[config.mk]
export PLATFORM = asap7
export DESIGN_NAME = iguana_hyper_cfg_regs
export DESIGN_NICKNAME = d
export VERILOG_FILES = /design/src/rtl/iguana_hyper_cfg_regs.sv
export SDC_FILE = /design/constraint.sdc
export NUM_CORES = 1
export LEC_CHECK = 0
export ABC_AREA = 1
export BUFFER_PORTS_ARGS = -buffer_cell BUFx2_ASAP7_75t_R
export CAP_MARGIN = 25
export CORE_ASPECT_RATIO = 0.6
export CORE_MARGIN = 1
export CORE_UTILIZATION = 51
export CORNER = BC
export DETAILED_ROUTE_END_ITERATION = 7
export MAX_ROUTING_LAYER = M5
export PLACE_DENSITY = 0.75
export SYNTH_ARGS = -nofsm -noshare
export SYNTH_HDL_FRONTEND = slang
export SYNTH_SLANG_ARGS = --single-unit
[constraint.sdc]
# times in ps, capacitances in fF
create_clock -name clk_i -period 300 [get_ports clk_i]
set_clock_uncertainty 5 [all_clocks]
set_input_delay 30 -clock clk_i [delete_from_list [all_inputs] [get_ports clk_i]]
set_output_delay 30 -clock clk_i [all_outputs]
set_load 1 [all_outputs]
[src/rtl/iguana_hyper_cfg_regs.sv]
// HyperBus PHY timing configuration registers on the Cheshire regbus.
// Optional write-lock feature: define IGUANA_HYPER_CFG_LOCK_EN.

package iguana_hyper_cfg_pkg;
    typedef struct packed {
        logic [47:0] addr;
        logic        write;
        logic [31:0] wdata;
        logic [3:0]  wstrb;
        logic        valid;
    } reg_req_t;

    typedef struct packed {
        logic [31:0] rdata;
        logic        error;
        logic        ready;
    } reg_rsp_t;
endpackage

module iguana_hyper_cfg_regs #(
    parameter int unsigned AddrWidth = 48,
    parameter type reg_req_t = iguana_hyper_cfg_pkg::reg_req_t,
    parameter type reg_rsp_t = iguana_hyper_cfg_pkg::reg_rsp_t
) (
    input  logic        clk_i,
    input  logic        rst_ni,
    input  reg_req_t    reg_req_i,
    output reg_rsp_t    reg_rsp_o,
    input  logic        phy_idle_i,
    output logic [3:0]  t_latency_access_o,
    output logic        en_latency_additional_o,
    output logic [15:0] t_burst_max_o,
    output logic [3:0]  t_read_write_recovery_o,
    output logic [3:0]  t_rx_clk_delay_o,
    output logic [3:0]  t_tx_clk_delay_o,
    output logic        cfg_update_o
);

    localparam logic [3:0]  RstLat   = 4'd6;
    localparam logic [15:0] RstBurst = 16'd350;
    localparam logic [3:0]  RstRwr   = 4'd6;
    localparam logic [3:0]  RstClkDl = 4'd8;

    typedef enum logic {StIdle, StResp} acc_state_e;

    acc_state_e  state_q, state_d;
    logic [2:0]  addr_q;
    logic        write_q;
    logic [31:0] wdata_q;
    logic [3:0]  wstrb_q;
    logic [31:0] rdata_q, rdata_d;
    logic        error_q, error_d;

    logic [3:0]  lat_q, lat_d, act_lat_q;
    logic        addl_q, addl_d, act_addl_q;
    logic [15:0] burst_q, burst_d, act_burst_q;
    logic [3:0]  rwr_q, rwr_d, act_rwr_q;
    logic [3:0]  rx_q, rx_d, act_rx_q;
    logic [3:0]  tx_q, tx_d, act_tx_q;
    logic        pending_q, pending_d;
    logic        cfg_update_q;
    logic        lock;

    logic [AddrWidth-1:0] req_addr;
    logic [2:0]           req_idx;
    logic [31:0]          reg_view [8];
    logic [31:0]          wr_val;
    logic                 wr_en;
    logic                 commit;
    logic                 unused_bits;

    assign req_addr    = reg_req_i.addr;
    assign req_idx     = req_addr[4:2];
    assign unused_bits = ^{req_addr[AddrWidth-1:5], req_addr[1:0], wr_val[31:16]};

    assign reg_view[0] = {28'b0, lat_q};
    assign reg_view[1] = {31'b0, addl_q};
    assign reg_view[2] = {16'b0, burst_q};
    assign reg_view[3] = {28'b0, rwr_q};
    assign reg_view[4] = {28'b0, rx_q};
    assign reg_view[5] = {28'b0, tx_q};
    assign reg_view[6] = {31'b0, pending_q};
    assign reg_view[7] = {30'b0, lock, pending_q};

    // Write data merged bytewise over the current shadow contents of the target.
    always_comb begin
        wr_val = reg_view[addr_q];
        for (int b = 0; b < 4; b++) begin
            if (wstrb_q[b]) wr_val[8*b +: 8] = wdata_q[8*b +: 8];
        end
    end

    assign wr_en  = (state_q == StResp) && write_q && !error_q;
    assign commit = pending_q && phy_idle_i;

    always_comb begin
        state_d = state_q;
        rdata_d = rdata_q;
        error_d = error_q;
        unique case (state_q)
            StIdle: begin
                if (reg_req_i.valid) begin
                    state_d = StResp;
                    rdata_d = reg_view[req_idx];
                    error_d = lock && reg_req_i.write && (req_idx != 3'd7);
                end
            end
            StResp: state_d = StIdle;
            default: state_d = StIdle;
        endcase
    end

    always_comb begin
        lat_d     = lat_q;
        addl_d    = addl_q;
        burst_d   = burst_q;
        rwr_d     = rwr_q;
        rx_d      = rx_q;
        tx_d      = tx_q;
        pending_d = pending_q;
        if (commit) pending_d = 1'b0;
        if (wr_en) begin
            unique case (addr_q)
                3'd0: lat_d   = wr_val[3:0];
                3'd1: addl_d  = wr_val[0];
                3'd2: burst_d = wr_val[15:0];
                3'd3: rwr_d   = wr_val[3:0];
                3'd4: rx_d    = wr_val[3:0];
                3'd5: tx_d    = wr_val[3:0];
                // A commit request landing on a transfer edge re-arms for a second commit.
                3'd6: if (wr_val[0]) pending_d = 1'b1;
                default: ;
            endcase
        end
    end

    always_ff @(posedge clk_i or negedge rst_ni) begin
        if (!rst_ni) begin
            state_q      <= StIdle;
            addr_q       <= 3'd0;
            write_q      <= 1'b0;
            wdata_q      <= 32'd0;
            wstrb_q      <= 4'd0;
            rdata_q      <= 32'd0;
            error_q      <= 1'b0;
            lat_q        <= RstLat;
            addl_q       <= 1'b0;
            burst_q      <= RstBurst;
            rwr_q        <= RstRwr;
            rx_q         <= RstClkDl;
            tx_q         <= RstClkDl;
            act_lat_q    <= RstLat;
            act_addl_q   <= 1'b0;
            act_burst_q  <= RstBurst;
            act_rwr_q    <= RstRwr;
            act_rx_q     <= RstClkDl;
            act_tx_q     <= RstClkDl;
            pending_q    <= 1'b0;
            cfg_update_q <= 1'b0;
        end else begin
            state_q <= state_d;
            rdata_q <= rdata_d;
            error_q <= error_d;
            if (state_q == StIdle && reg_req_i.valid) begin
                addr_q  <= req_idx;
                write_q <= reg_req_i.write;
                wdata_q <= reg_req_i.wdata;
                wstrb_q <= reg_req_i.wstrb;
            end
            lat_q     <= lat_d;
            addl_q    <= addl_d;
            burst_q   <= burst_d;
            rwr_q     <= rwr_d;
            rx_q      <= rx_d;
            tx_q      <= tx_d;
            pending_q <= pending_d;
            // Copies pre-write shadow values when a shadow write shares the edge.
            if (commit) begin
                act_lat_q   <= lat_q;
                act_addl_q  <= addl_q;
                act_burst_q <= burst_q;
                act_rwr_q   <= rwr_q;
                act_rx_q    <= rx_q;
                act_tx_q    <= tx_q;
            end
            cfg_update_q <= commit;
        end
    end

`ifdef IGUANA_HYPER_CFG_LOCK_EN
    logic lock_q;
    always_ff @(posedge clk_i or negedge rst_ni) begin
        if (!rst_ni) begin
            lock_q <= 1'b0;
        end else if (wr_en && addr_q == 3'd7 && wr_val[1]) begin
            lock_q <= 1'b1;
        end
    end
    assign lock = lock_q;
`else
    assign lock = 1'b0;
`endif

    always_comb begin
        reg_rsp_o       = '0;
        reg_rsp_o.ready = (state_q == StResp);
        reg_rsp_o.rdata = rdata_q;
        reg_rsp_o.error = error_q;
    end

    assign t_latency_access_o      = act_lat_q;
    assign en_latency_additional_o = act_addl_q;
    assign t_burst_max_o           = act_burst_q;
    assign t_read_write_recovery_o = act_rwr_q;
    assign t_rx_clk_delay_o        = act_rx_q;
    assign t_tx_clk_delay_o        = act_tx_q;
    assign cfg_update_o            = cfg_update_q;

endmodule

[asap7_excerpts/config.mk]
# Some lines of asap7/config.mk
# A value set with ?= is a default, which the design's own settings replace.
export DONT_USE_CELLS          = *x1p*_ASAP7* *xp*_ASAP7*
export DONT_USE_CELLS          += SDF* ICG*
export IO_PLACER_H             ?= M4
export IO_PLACER_V             ?= M5
export MIN_ROUTING_LAYER       ?= M2
export MIN_CLK_ROUTING_LAYER   ?= M4
export MAX_ROUTING_LAYER       ?= M7
[asap7_excerpts/tech.lef]
# Some lines of asap7/lef/asap7_tech_1x_201209.lef
LAYER M1
  TYPE ROUTING ;
  DIRECTION VERTICAL ;
  PITCH 0.036 ;
  WIDTH 0.018 ;
END M1
LAYER M2
  TYPE ROUTING ;
  DIRECTION HORIZONTAL ;
  WIDTH 0.018 ;
  PITCH 0.045 0.036 ;
END M2
LAYER M3
  TYPE ROUTING ;
  DIRECTION VERTICAL ;
  PITCH 0.036 ;
  WIDTH 0.018 ;
END M3
LAYER M4
  TYPE ROUTING ;
  DIRECTION HORIZONTAL ;
  PITCH 0.048 ;
  WIDTH 0.024 ;
END M4
LAYER M5
  TYPE ROUTING ;
  DIRECTION VERTICAL ;
  PITCH 0.048 ;
  WIDTH 0.024 ;
END M5
LAYER M6
  TYPE ROUTING ;
  DIRECTION HORIZONTAL ;
  PITCH 0.064 ;
  WIDTH 0.032 ;
END M6
LAYER M7
  TYPE ROUTING ;
  DIRECTION VERTICAL ;
  PITCH 0.064 ;
  WIDTH 0.032 ;
  TYPE ROUTING ;
  DIRECTION VERTICAL ;
END M7
# Some lines of asap7/lef/asap7sc7p5t_28_R_1x_220121a.lef
SITE asap7sc7p5t
  CLASS CORE ;
  SIZE 0.054 BY 0.270 ;
END asap7sc7p5t
[asap7_excerpts/setRC.tcl]
# Some lines of asap7/setRC.tcl
# kohm/um and fF/um, for estimates until the routed wires are extracted.
set_layer_rc -layer M2 -resistance 4.62311E-02 -capacitance 1.84542E-01
set_layer_rc -layer M3 -resistance 3.63251E-02 -capacitance 1.53955E-01
set_layer_rc -layer M4 -resistance 2.03083E-02 -capacitance 1.89434E-01
set_layer_rc -layer M5 -resistance 1.93005E-02 -capacitance 1.71593E-01
set_layer_rc -layer M6 -resistance 1.18619E-02 -capacitance 1.76146E-01
set_layer_rc -layer M7 -resistance 1.25311E-02 -capacitance 1.47030E-01
set_wire_rc -signal -resistance 3.23151E-02 -capacitance 1.73323E-01
set_wire_rc -clock -resistance 5.13971E-02 -capacitance 1.44549E-01
[asap7_excerpts/cells.lib]
/* Excerpt of the cell library that the flow read, with its values unchanged. It holds, for a
   selection of cell families, the type with the most total area after synthesis (run 1). Some cells
   of the worst setup path after synthesis (run 1) are included. Some of that path's arcs have their
   delay table, with only the index points near the path's slews and loads. Where several tables fit
   an arc's edges, the slowest sets its delay; tables that set no delay on this path are left out.
   The other tables are samples, cut to their first index points. All files have the units and
   conditions of the first. Everything else is left out. */
/* asap7/lib/NLDM/asap7sc7p5t_AO_RVT_FF_nldm_211120.lib.gz */
library (asap7sc7p5t_AO_RVT_FF_nldm_211120) {
  delay_model : table_lookup;
  capacitive_load_unit (1,ff);
  leakage_power_unit : "1pW";
  time_unit : "1ps";
  voltage_unit : "1V";
  input_threshold_pct_fall : 50;
  input_threshold_pct_rise : 50;
  nom_temperature : 0;
  nom_voltage : 0.77;
  output_threshold_pct_fall : 50;
  output_threshold_pct_rise : 50;
  slew_lower_threshold_pct_fall : 10;
  slew_lower_threshold_pct_rise : 10;
  slew_upper_threshold_pct_fall : 90;
  slew_upper_threshold_pct_rise : 90;
  operating_conditions (PVT_0P77V_0C) {
    process : 1;
    temperature : 0;
    voltage : 0.77;
  }
  cell (AO21x1_ASAP7_75t_R) {
    area : 0.08748;
    leakage_power () {
      value : 82.0151;
    }
    pin (Y) {
      direction : output;
      function : "(A1 * A2) + (B)";
    }
    pin (A1) {
      direction : input;
      capacitance : 0.620008;
    }
    pin (A2) {
      direction : input;
      capacitance : 0.634173;
    }
    pin (B) {
      direction : input;
      capacitance : 0.634463;
    }
  }
}
/* asap7/lib/NLDM/asap7sc7p5t_INVBUF_RVT_FF_nldm_220122.lib.gz */
library (asap7sc7p5t_INVBUF_RVT_FF_nldm_211120) {
  lu_table_template (delay_template_7x7_x1) {
    variable_1 : input_net_transition;
    variable_2 : total_output_net_capacitance;
  }
  cell (BUFx12f_ASAP7_75t_R) {
    area : 0.26244;
    pin (Y) {
      direction : output;
      function : "A";
      timing () {
        related_pin : "A";
        timing_sense : positive_unate;
        timing_type : combinational;
        cell_rise (delay_template_7x7_x1) {
          index_1 ("20, 40, 80");
          index_2 ("5.76, 11.52, 23.04");
          values ( \
            "15.7783, 17.655, 20.8807", \
            "19.1883, 21.0962, 24.3763", \
            "23.5832, 25.5927, 28.9187" \
          );
        }
      }
    }
    pin (A) {
      direction : input;
      capacitance : 2.60175;
    }
  }
  cell (INVx4_ASAP7_75t_R) {
    area : 0.08748;
    pin (Y) {
      direction : output;
      function : "!A";
      timing () {
        related_pin : "A";
        timing_sense : negative_unate;
        timing_type : combinational;
        cell_fall (delay_template_7x7_x1) {
          index_1 ("20, 40, 80");
          index_2 ("2.88, 5.76");
          values ( \
            "7.1301, 9.94438", \
            "8.92144, 12.7233", \
            "11.0377, 16.0549" \
          );
        }
      }
    }
    pin (A) {
      direction : input;
      capacitance : 2.5933;
    }
  }
}
/* asap7/lib/NLDM/asap7sc7p5t_OA_RVT_FF_nldm_211120.lib.gz */
library (asap7sc7p5t_OA_RVT_FF_nldm_211120) {
  lu_table_template (delay_template_7x7_x1) {
    variable_1 : input_net_transition;
    variable_2 : total_output_net_capacitance;
  }
  cell (OAI21x1_ASAP7_75t_R) {
    area : 0.11664;
    pin (Y) {
      direction : output;
      function : "(!A1 * !A2) + (!B)";
      timing () {
        related_pin : "B";
        timing_sense : negative_unate;
        timing_type : combinational;
        when : "(!A1 * A2)";
        cell_rise (delay_template_7x7_x1) {
          index_1 ("5, 10");
          index_2 ("0.72, 1.44");
          values ( \
            "4.5153, 5.54415", \
            "5.77036, 7.0775" \
          );
        }
      }
    }
    pin (A1) {
      direction : input;
      capacitance : 1.23921;
    }
    pin (A2) {
      direction : input;
      capacitance : 1.07892;
    }
    pin (B) {
      direction : input;
      capacitance : 1.37889;
    }
  }
}
/* asap7/lib/NLDM/asap7sc7p5t_SIMPLE_RVT_FF_nldm_211120.lib.gz */
library (asap7sc7p5t_SIMPLE_RVT_FF_nldm_250407) {
  lu_table_template (delay_template_7x7) {
    variable_1 : input_net_transition;
    variable_2 : total_output_net_capacitance;
  }
  cell (AND2x4_ASAP7_75t_R) {
    area : 0.1458;
    pin (Y) {
      direction : output;
      function : "(A * B)";
      timing () {
        related_pin : "A";
        timing_sense : positive_unate;
        timing_type : combinational;
        cell_fall (delay_template_7x7) {
          index_1 ("5, 10");
          index_2 ("2.88, 5.76, 11.52");
          values ( \
            "14.2719, 16.503, 20.3198", \
            "15.9704, 18.202, 22.021" \
          );
        }
      }
    }
    pin (A) {
      direction : input;
      capacitance : 1.12829;
    }
    pin (B) {
      direction : input;
      capacitance : 1.0873;
    }
  }
  cell (NAND2x2_ASAP7_75t_R) {
    area : 0.1458;
    pin (Y) {
      direction : output;
      function : "(!A) + (!B)";
      timing () {
        related_pin : "B";
        timing_sense : negative_unate;
        timing_type : combinational;
        cell_rise (delay_template_7x7) {
          index_1 ("5, 10, 20");
          index_2 ("5.76, 11.52");
          values ( \
            "12.4331, 20.1678", \
            "14.0515, 21.8378", \
            "17.418, 25.23" \
          );
        }
        cell_fall (delay_template_7x7) {
          index_1 ("5, 10, 20");
          index_2 ("1.44, 2.88, 5.76");
          values ( \
            "5.19586, 6.74077, 9.7204", \
            "6.33679, 8.18775, 11.2237", \
            "7.66387, 10.1078, 13.9841" \
          );
        }
      }
    }
    pin (A) {
      direction : input;
      capacitance : 2.09909;
    }
    pin (B) {
      direction : input;
      capacitance : 2.22176;
    }
  }
  cell (NOR2x1_ASAP7_75t_R) {
    area : 0.08748;
    cell_leakage_power : 45.8729;
    leakage_power () {
      value : 45.8729;
    }
    pin (Y) {
      direction : output;
      function : "(!A * !B)";
    }
    pin (A) {
      direction : input;
      capacitance : 1.08944;
    }
    pin (B) {
      direction : input;
      capacitance : 1.10419;
    }
  }
}
/* asap7/lib/NLDM/asap7sc7p5t_SEQ_RVT_FF_nldm_220123.lib */
library (asap7sc7p5t_SEQ_RVT_FF_nldm_220123) {
  lu_table_template (delay_template_7x7) {
    variable_1 : input_net_transition;
    variable_2 : total_output_net_capacitance;
  }
  power_lut_template (passive_power_template_7x1) {
    variable_1 : input_transition_time;
  }
  cell (DFFASRHQNx1_ASAP7_75t_R) {
    area : 0.37908;
    leakage_power () {
      value : 190.671;
    }
    pin (QN) {
      direction : output;
      function : "IQN";
      timing () {
        related_pin : "CLK";
        timing_sense : non_unate;
        timing_type : rising_edge;
        cell_rise (delay_template_7x7) {
          index_1 ("5, 10");
          index_2 ("2.88, 5.76, 11.52");
          values ( \
            "46.3054, 55.9834, 72.4464", \
            "47.8334, 57.5094, 74.0094" \
          );
        }
      }
    }
    pin (CLK) {
      direction : input;
      capacitance : 0.503152;
      internal_power () {
        when : "(!D * !RESETN * !SETN * !QN)";
        rise_power (passive_power_template_7x1) {
          index_1 ("5, 10, 20");
          values ( \
            "0.3345, 0.32966, 0.324972" \
          );
        }
      }
    }
    pin (D) {
      direction : input;
      capacitance : 0.623429;
    }
    pin (RESETN) {
      direction : input;
      capacitance : 0.802909;
    }
    pin (SETN) {
      direction : input;
      capacitance : 1.16446;
    }
    ff (IQN,IQNN) {
      clear : "!SETN";
      clocked_on : "CLK";
      next_state : "!D";
      preset : "!RESETN";
    }
  }
}
# The excerpt's cells in the synthesized netlist (run 1)
# synth_cell_usage
lib_cell	n	area_um2
DFFASRHQNx1	107	40.562
NOR2x1	85	7.436
AO21x1	61	5.336
OAI21x1	19	2.216
NAND2x2	4	0.583
BUFx12f	2	0.525
AND2x4	1	0.146
INVx4	1	0.087
types not in the excerpt (20)	249	19.406
total	529	76.297

# Slew, load and delay along the worst setup path after synthesis (run 1)
# No wires, ideal clock.
# synth_launch
path_kind	register -> register
launch_clk_at_ps	0.0
# synth_path_arcs
lib_cell	arc	edge_in_out	in_slew_ps	load_cap_fF	cell_delay_ps	t_out_ps
DFFASRHQNx1	CLK to QN	rise to rise	0.0	7.07	58.2	58.2
INVx4	A to Y	rise to fall	51.2	2.32	8.7	66.9
AND3x4	A to Y	fall to fall	11.9	2.77	19.2	86.1
AND2x4	A to Y	fall to fall	9.0	2.60	15.4	101.5
BUFx12f	A to Y	fall to fall	7.0	13.81	15.2	116.7
NAND2x2	B to Y	fall to rise	10.5	9.08	18.7	135.4
BUFx12f	A to Y	rise to rise	33.2	13.06	20.4	155.8
NAND2x2	B to Y	rise to fall	11.9	1.38	6.5	162.3
OAI21x1	B to Y	fall to rise	8.2	0.62	5.1	167.5
# synth_path_end
arrival_ps	167.5
required_time_ps	279.7
slack_ps	112.2

==> results of run 1 <==
-- routing by layer --
layer | wire length [um] | share of wire [%] | vias up
M4 | 205 | 14 | 65
M6 | 0 | 0 | 0
M1 | - | - | 1938
M3 | 630 | 43 | 388
M7 | 0 | 0 | -
M5 | 46 | 3.1 | 0
M2 | 582 | 40 | 2764
-- sequential cells by signal, summed over array words and instances, names as in the netlist --
| signal | count |
|---|---|
| tx_q | 4 |
| rdata_q | 16 |
| wdata_q | 16 |
| t_latency_access_o | 4 |
| write_q | 1 |
| rwr_q | 4 |
| t_read_write_recovery_o | 4 |
| pending_q | 1 |
| addr_q | 3 |
| t_burst_max_o | 16 |
| wstrb_q | 2 |
| cfg_update_o | 1 |
| en_latency_additional_o | 1 |
| addl_q | 1 |
| t_tx_clk_delay_o | 4 |
| rx_q | 4 |
| lat_q | 4 |
| state_q | 1 |
| t_rx_clk_delay_o | 4 |
| burst_q | 16 |
-- cell families after synthesis --
family | share of synthesized area (%)
simple gates | 16.4
flops | 53.2
buf+inv | 9.92
other cells | 0.115
compound gates | 20.4
-- cells in the mapped netlist (all sizes together) --
master / n
DFFASRHQN: 107
INV: 96
NOR2: 86
AO21: 61
BUF: 39
AOI21: 37
NAND2: 29
OAI21: 19
OA21: 13
AND3: 12
AO22: 12
AND2: 8
AOI22: 3
OA211: 3
NAND3: 1
OR2: 1
TIEHI: 1
TIELO: 1
-- power by group --
group	total (mW)	switching [mW]	internal, mW
logic	0.540	0.320	0.220
clock network	0.320	0.189	0.131
registers	0.661	0.0767	0.584
total	1.52	0.586	0.935
-- area by class of cell --
cell class,count,area (um^2)
fillers,760,52.7
flip-flops and latches,107,40.6
multi-input cells,285,28.1
repair buffers,121,9.05
tie cells,124,5.42
inverters,96,4.29
well taps,68,1.98
clock buffers,11,1.39
clock inverters,5,0.700
-- path summary, 6_finish.rpt --
| path | startpoint | to | cells past startpoint |
|---|---|---|---|
| setup / recovery | addr_q[0] | burst_q[8] | 6 |
| hold / removal | reg_req_i[0] | wstrb_q[1] | 3 |
| setup reg to reg | addr_q[0] | burst_q[8] | 6 |
| hold reg to reg | wdata_q[15] | burst_q[15] | 1 |
| max in group asynchronous | rst_ni | tx_q[3] | 5 |
| min in group asynchronous | rst_ni | burst_q[6] | 4 |
-- worst min-delay path: stages --
cell,delay (ps)
BUFx2,16
AND3x1,13
AO21x1,12
-- what timing repair did --
item | 4_1_cts | 5_1_grt
hold endpoints to repair | 40 | 0
setup buffers | 0 | 0
hold buffers | 41 | 0
-- stage by stage --
step / util, % / setup WS [ps] / instances
2_1_floorplan: - / 112 / 651
3_3_place_gp: 59.9 / 93.3 / 760
3_5_place_dp: 59.9 / 91.4 / 760
4_1_cts: 63.5 / 87.0 / 817
5_1_grt: 63.5 / 77.2 / 817
6_report: 63.5 / 85.1 / 817
==> results by group, run 1 <==
Status
  • Status: finished, final reports clean

Yosys
  • Synthesized area: 76.3 um^2
  • Syn Inst Count: 529
  • Cell accounting for the most synthesized area: DFFASRHQNx1
  • Post-synthesis register bit count: 107
  • Seq/Total Area, Yosys: 53.2%
  • Ranking of synthesized cells by area: DFFASRHQNx1, NOR2x1, AO21x1, AOI21x1, INVx1
  • Netlist cell types: 28
  • Syn Area/Cell: 0.144 um^2
  • Yosys top cell area share: 53.2%
  • Yosys warnings: 1

Hold path
  • Worst min-delay path class: primary input to register

GRT
  • GR Util All Layers: 11.6%
  • GRT M3 Usage: 15.4%
  • GR Util M4: 3.53%
  • GRT busiest layer: M2
  • Vias in the first global route: 4753
  • Grt total ovfl: 0
  • First-pass GRT wire length: 2370 um
  • Pin count of the biggest net entering global routing: 57
  • Global Route M2 Usage: 23.2%

Critical path
  • Critical path, cell by cell: INVx3 -> NOR2x2 -> AND2x4 -> NAND2x2 -> NAND2x1 -> OAI21x1
  • CP max stage delay: 66 ps
  • Crit Path Class: register to register
  • CP delay by family, top: simple AND/OR/NAND/NOR gates
  • R2r setup slk: 85 ps
  • Arrival @ worst endpoint: 247 ps
  • CP Capture Type: register
  • Worst setup SP type: register
  • Worst path slowest cell: DFFASRHQNx1
  • Max FO, Critical Path: 16
  • Critical Path RT: 332 ps
  • Crit path buf inv count: 1

Floorplanning
  • Die Area: 204 um^2
  • Chip width: 17.8 um
  • Row count: 34
  • Core Area: 144 um^2
  • Die height: 11.5 um
  • I/O pins: 157
  • Starting Density: 52.9%

Power and ir drop
  • PD cells: 16600 nW/um^2
  • Leakage: 38.8 nW
  • Total Power: 1.52 mW
  • Peak VDD IR: 5.06 mV

Clock tree
  • Clock buffer count from CTS: 9
  • Clock Tree Buf Depth: 2
  • H-tree Lvls: 3
  • CTS tree: done
  • Clk pin slew, worst setup/hold paths: 25 ps
  • Clock Latency Late Sink: 51 ps
  • Clock sinks: 107
  • Post-cts sizing count: 0
  • Root buf cell: BUFx4

STA
  • Final period util: 71.6%
  • Pins Over Slew Limit: 0
  • Slew headroom: 64.7%
  • Final hold slack: 1.81 ps
  • Unrepaired setup endpoints after global routing: no
  • Max Fclk: 4650 MHz
  • Final hold violation count: 0
  • Setup TNS: 0 ps
  • Final min period: 215 ps
  • Endpoints failing setup: 0
  • Worst-Margin Slew: 113 ps

Placement
  • Routability cong.: 0.625
  • PortBufs: 76
  • Area after DPL: 86.5 um^2
  • Dpl hpwl: 1100 um

Final layout
  • Final Net Count: 833
  • Most frequent cells in the layout: BUFx2, DFFASRHQNx1, TIEHIx1, INVx1, NOR2x1
  • Post-route cell area: 91.5 um^2
  • Area grow syn2layout: 20.0%
  • Most common cell after layout, fill and taps aside: BUFx2
  • Share of post-route cells with drive strength above 1: 23.0%
  • Ant diodes: 0

Drt
  • Vias per cell: 6.31
  • Final WL: 1460 um
  • Routed vias: 5155
  • Routed len/inst: 1.79 um
  • Drt pass-1 iters: 4
  • 1st-iter DRT viols: 61
  • DRC: 0
  • DRT antenna net count: 0

Job
  • Number of max-cap violations: 0
(Power assumes the default switching activity.)
==> run 2: changes to the inputs <==
CORE_UTILIZATION = 49   (was 51)
clock period = 180 ps   (was 300 ps; I/O delays follow)
==> run 2 against run 1 <==
The flow now finishes with violations (negative setup slack). First-iteration DRC count is 74% higher. Worst hold slack better by 1.4 ps. Sequential power is 65% higher. Critical endpoint is now burst_q[2]. Critical path depth is 1 higher. Largest power group unchanged. Power is 70% higher.
==> results by group, run 2 (same netlist as run 1, synthesis figures left out) <==
Hold path
  • Hold path depth: 4
  • Worst hold path endpoint: addr_q[0]
  • HP Start: reg_req_i[0]
  • Worst min-delay path class: primary input to register

Drt
  • 1st-iter DRT viols: 106
  • Routed vias: 5549
  • DRC: 0
  • Final WL: 1570 um
  • Drt pass-1 iters: 4
  • M3 wire length: 735 um
  • Vias per cell: 6.20
  • M4 wire len: 179 um
  • Routed len/inst: 1.75 um
  • M2 WL: 603 um
  • DRT antenna net count: 0

Final layout
  • Share of post-route cells with drive strength above 1: 30.7%
  • Finished Core Util: 65.4%
  • Area grow syn2layout: 29.9%
  • Ant diodes: 0
  • Post-Layout Cell Count: 895
  • Most common cell after layout, fill and taps aside: BUFx2
  • Most frequent cells in the layout: BUFx2, DFFASRHQNx1, TIEHIx1, INVx1, NOR2x1
  • Final Net Count: 909

STA
  • Max Fclk: 5540 MHz
  • Final hold violation count: 0
  • Unrepaired setup endpoints after global routing: yes
  • Final min period: 181 ps
  • Final period util: 100%
  • Worst-Margin Slew: 117 ps
  • Endpoints failing setup: 5
  • Slew headroom: 63.6%
  • Pins Over Slew Limit: 0
  • Slack of the critical path: -0.556 ps

Floorplanning
  • I/O pins: 157
  • Starting Density: 50.3%
  • Chip width: 18.1 um
  • Row count: 35
  • Core Area: 152 um^2
  • Die height: 11.7 um
  • Die Area: 211 um^2

GRT
  • Vias in the first global route: 5154
  • Pin count of the biggest net entering global routing: 58
  • GR Util All Layers: 12.0%
  • First-pass GRT wire length: 2540 um
  • Grt total ovfl: 0

Clock tree
  • Clk pin slew, worst setup/hold paths: 24 ps
  • Clock Latency Late Sink: 52 ps
  • CTS tree: done
  • Clock Tree Buf Depth: 2
  • Clock sinks: 107
  • Root buf cell: BUFx4
  • Clock buffer count from CTS: 9
  • H-tree Lvls: 3

Critical path
  • CP delay by family, top: compound AO/OA/AOI/OAI gates
  • Crit path buf inv count: 2
  • Most used cell, CP: AOI21x1
  • CP Capture Type: register
  • Critical path, cell by cell: BUFx3 -> NAND2x2 -> BUFx6f -> OA21x2 -> AOI21x1 -> AOI21x1 -> AOI21x1
  • R2R Path Start: addr_q[1]
  • Reg2Reg Depth: 7
  • Crit Path Class: register to register
  • R2r setup slk: -0.6 ps
  • Worst setup SP type: register
  • Critical Path RT: 213 ps
  • RR Endpoint: burst_q[2]
  • Worst path slowest cell: DFFASRHQNx1
  • Max FO, Critical Path: 5
  • CP max stage delay: 56 ps
  • Arrival @ worst endpoint: 213 ps

Power and ir drop
  • Sw Pwr: 1.03 mW
  • Leakage: 45.5 nW
  • Seq pwr share: 42.2%
  • Peak VDD IR: 10.0 mV
  • PD cells: 26200 nW/um^2
  • Power share of the combinational group: 38.4%
  • Total Power: 2.59 mW
  • Net Sw Frac: 39.6%
  • Clk pwr share: 19.4%
  • Internal power: 1.57 mW

Status
  • Status: finished with violations
  • Violated checks: negative setup slack

Placement
  • Routability cong.: 0.662
  • PortBufs: 76
  • Inst Count DP: 794
  • Dpl hpwl: 1140 um

Job
  • Number of max-cap violations: 0
[run 2: worst register-to-register path, stage delays in order (launching register included)]
cell         delay [ps]
DFFASRHQNx1          56
BUFx3                20
NAND2x2               9
BUFx6f               15
OA21x2               17
AOI21x1              10
AOI21x1              24
AOI21x1              13
[run 2: worst max path at each step]
stage / startpoint / end / slack [ps] / cells past startpoint
after floorplan: state_q / burst_q[14] / -8 / 8
after global placement: addr_q[1] / burst_q[1] / 2 / 7
after detailed placement: addr_q[1] / rwr_q[1] / 2 / 7
after CTS: addr_q[1] / burst_q[11] / 0.09 / 6
after global routing: addr_q[1] / rwr_q[0] / -6 / 6
final: addr_q[1] / burst_q[2] / -0.6 / 7
[run 2: layer usage]
| metal | GRT usage [%] | up-vias | part of all wire [%] |
|---|---|---|---|
| M7 | - | - | 0 |
| M6 | - | 0 | 0 |
| M5 | 1.90 | 0 | 3.1 |
| M4 | 3.10 | 60 | 11 |
| M3 | 17.5 | 375 | 47 |
| M2 | 23.0 | 3023 | 38 |
| M1 | - | 2091 | - |
[run 2: final cells by class]
class	count	area, um^2
Fill cell	784	52.4
Sequential cell	107	40.6
Multi-Input combinational cell	286	28.6
Timing Repair Buffer	196	15.9
Tie cell	124	5.42
Inverter	96	4.30
Tap cell	70	2.04
Clock inverter	7	1.37
Clock buffer	9	0.919
[run 2: power by group through the flow]
stage	clock, mW	sequential (mW)	combinational, mW
4_1_cts	0.506	1.10	0.975
2_1_floorplan	0	1.10	0.715
6_report	0.502	1.09	0.997
3_5_place_dp	0	1.12	0.920
3_3_place_gp	0	1.12	0.910
5_1_grt	0.529	1.11	1.05
[run 2: timing repair]
action / 4_1_cts / 5_1_grt
endpoints found under the hold margin: 131 / 0
setup buffers: 1 / 10
gates resized for setup: 3 / 12
gates cloned: 0 / 1
pin swaps: 2 / 16
endpoints found under the setup margin: 6 / 50
hold buffers: 73 / 0
[run 2: per-stage QoR]
step | setup TNS, ps | cell area, um^2 | worst slack, ps | hold slack [ps]
floorplan | -43.1 | 81.6 | -7.75 | -12.8
global placement | 0 | 89.7 | 2.21 | 27.8
detailed placement | 0 | 89.7 | 1.84 | 27.9
CTS | 0 | 97.6 | 0.0850 | 1.62
global route | -79.5 | 99.1 | -5.54 | 3.03
finish | -1.69 | 99.1 | -0.556 | 3.19
==> run 3: changes to the inputs <==
HOLD_SLACK_MARGIN = 15.0   (was default)
PLACE_DENSITY = 0.9   (was 0.75)
TNS_END_PERCENT = 20   (was default)
==> run 3 against run 2 <==
Cell area fell by 0.65%. Sequential power barely moved. Critical path depth increased by 1. Routed wire length is 7.9% higher. Utilization is 0.42 points lower. Clock power grew 4%. Worst hold slack better by 13 ps. The flow still finishes with violations (negative setup slack). Die area stayed put. Combinational power is essentially flat. Highest routed layer unchanged. Setup slack improved by 0.34 ps. Critical path type unchanged. Flip-flop and latch count is the same. Largest power group unchanged.
==> results by group, run 3 (same netlist as run 1, synthesis figures left out) <==
Status
  • Status: finished with violations
  • Violated checks: negative setup slack

Final layout
  • Post-Layout Cell Count: 900
  • Most common cell after layout, fill and taps aside: BUFx2
  • Post-route cell area: 98.5 um^2
  • Share of post-route cells with drive strength above 1: 31.0%
  • Final Net Count: 914
  • Most frequent cells in the layout: BUFx2, DFFASRHQNx1, TIEHIx1, INVx1, NOR2x1
  • # fillers: 673
  • Ant diodes: 0
  • Area grow syn2layout: 29.1%
  • Finished Core Util: 65.0%

Hold path
  • Worst min-delay path class: primary input to asynchronous set/reset pin

STA
  • Unrepaired setup endpoints after global routing: yes
  • Pins Over Slew Limit: 0
  • Slew headroom: 72.3%
  • Endpoints failing setup: 3
  • Final hold slack: 16.5 ps
  • Final period util: 100%
  • Final hold violation count: 0
  • Max Fclk: 5550 MHz
  • Worst-Margin Slew: 88.6 ps
  • Setup TNS: -0.267 ps
  • Final min period: 180 ps
  • Slack of the critical path: -0.215 ps

Placement
  • Dpl hpwl: 1140 um
  • Pre-CTS setup slack: -0.272 ps
  • Area after DPL: 88.4 um^2
  • Inst Count DP: 780
  • PortBufs: 76
  • Routability cong.: 0.646

Power and ir drop
  • Total Power: 2.62 mW
  • Leakage: 44.7 nW
  • PD cells: 26600 nW/um^2
  • Peak VDD IR: 9.61 mV

Drt
  • Routed len/inst: 1.88 um
  • Drt pass-1 iters: 4
  • DRC: 0
  • Vias per cell: 6.36
  • 1st-iter DRT viols: 139
  • Final WL: 1690 um
  • Routed vias: 5727
  • DRT antenna net count: 0

Floorplanning
  • Starting Density: 50.3%
  • Core Area: 152 um^2
  • Row count: 35
  • Chip width: 18.1 um
  • I/O pins: 157
  • Die height: 11.7 um
  • Die Area: 211 um^2

Clock tree
  • Clock Latency Late Sink: 51 ps
  • H-tree Lvls: 3
  • Clock buffer count from CTS: 9
  • CTS tree: done
  • Clock sinks: 107
  • Clk pin slew, worst setup/hold paths: 23 ps
  • Root buf cell: BUFx4
  • Clock Tree Buf Depth: 2

GRT
  • Vias in the first global route: 5306
  • Pin count of the biggest net entering global routing: 40
  • GR Util All Layers: 12.8%
  • Grt total ovfl: 0
  • First-pass GRT wire length: 2660 um

Critical path
  • Critical Path RT: 211 ps
  • CP Capture Type: register
  • Crit Path Class: register to register
  • Max FO, Critical Path: 8
  • Worst setup SP type: register
  • Arrival @ worst endpoint: 211 ps

Job
  • Number of max-cap violations: 0
[run 3: changes by cell type in the layout (fill, tap and decap cells not counted), sizes merged]
| cell | change |
|---|---|
| NAND2 | -1 |
| CKINVDC | -3 |
| BUF | +9 |
[run 3: per-layer routing]
layer / up-vias / routed length, um / global-route usage [%]
M1: 2100 / - / -
M2: 3078 / 553 / 23.0
M3: 476 / 824 / 19.3
M4: 73 / 263 / 3.90
M5: 0 / 50 / 2.12
M6: 0 / 0 / -
M7: - / 0 / -
[run 3: layout make-up]
cell class	instances	area [um^2]	share of cell area [%]
flip-flops and latches	107	40.6	41.2
well taps	70	2.04	2.07
clock inverters	4	0.379	0.385
repair buffers	202	16.0	16.2
tie cells	124	5.42	5.51
multi-input cells	285	28.4	28.8
clock buffers	12	1.44	1.47
inverters	96	4.30	4.37
[run 3: worst max-delay path, stage by stage (launching register included)]
cell	delay [ps]
DFFASRHQNx1	45
BUFx6f	19
INVx3	10
NOR2x2	11
AND2x4	21
NAND2x2	14
BUFx12f	17
NAND2x1	9
OAI21x1	6
[run 3: worst paths after layout]
kind / endpoint / cells after the start / start / slack [ps]
worst max-delay path: burst_q[10] / 8 / addr_q[0] / -0.2
worst max register to register: burst_q[10] / 8 / addr_q[0] / -0.2
max in group asynchronous: lat_q[1] / 7 / rst_ni / 70
worst min register to register: burst_q[8] / 1 / wdata_q[8] / 31
worst min-delay path: rdata_q[15] / 6 / rst_ni / 16
min in group clk_i: rdata_q[3] / 6 / reg_req_i[41] / 19
[run 3: report_power, final]
group	leakage [nW]	internal [mW]	total (mW)	switching [mW]
Combinational	31.6	0.427	1.00	0.576
Clock	1.44	0.212	0.520	0.308
Sequential	11.7	0.974	1.10	0.123
Total	44.7	1.61	2.62	1.01
[run 3: what timing repair did]
| item | 4_1_cts | 5_1_grt |
|---|---|---|
| cloned | 0 | 1 |
| resized for setup | 1 | 9 |
| endpoints found under the setup margin | 19 | 33 |
| hold endpoints to repair | 136 | 0 |
| pin swaps | 1 | 3 |
| setup buffers | 0 | 5 |
| hold buffers | 98 | 0 |
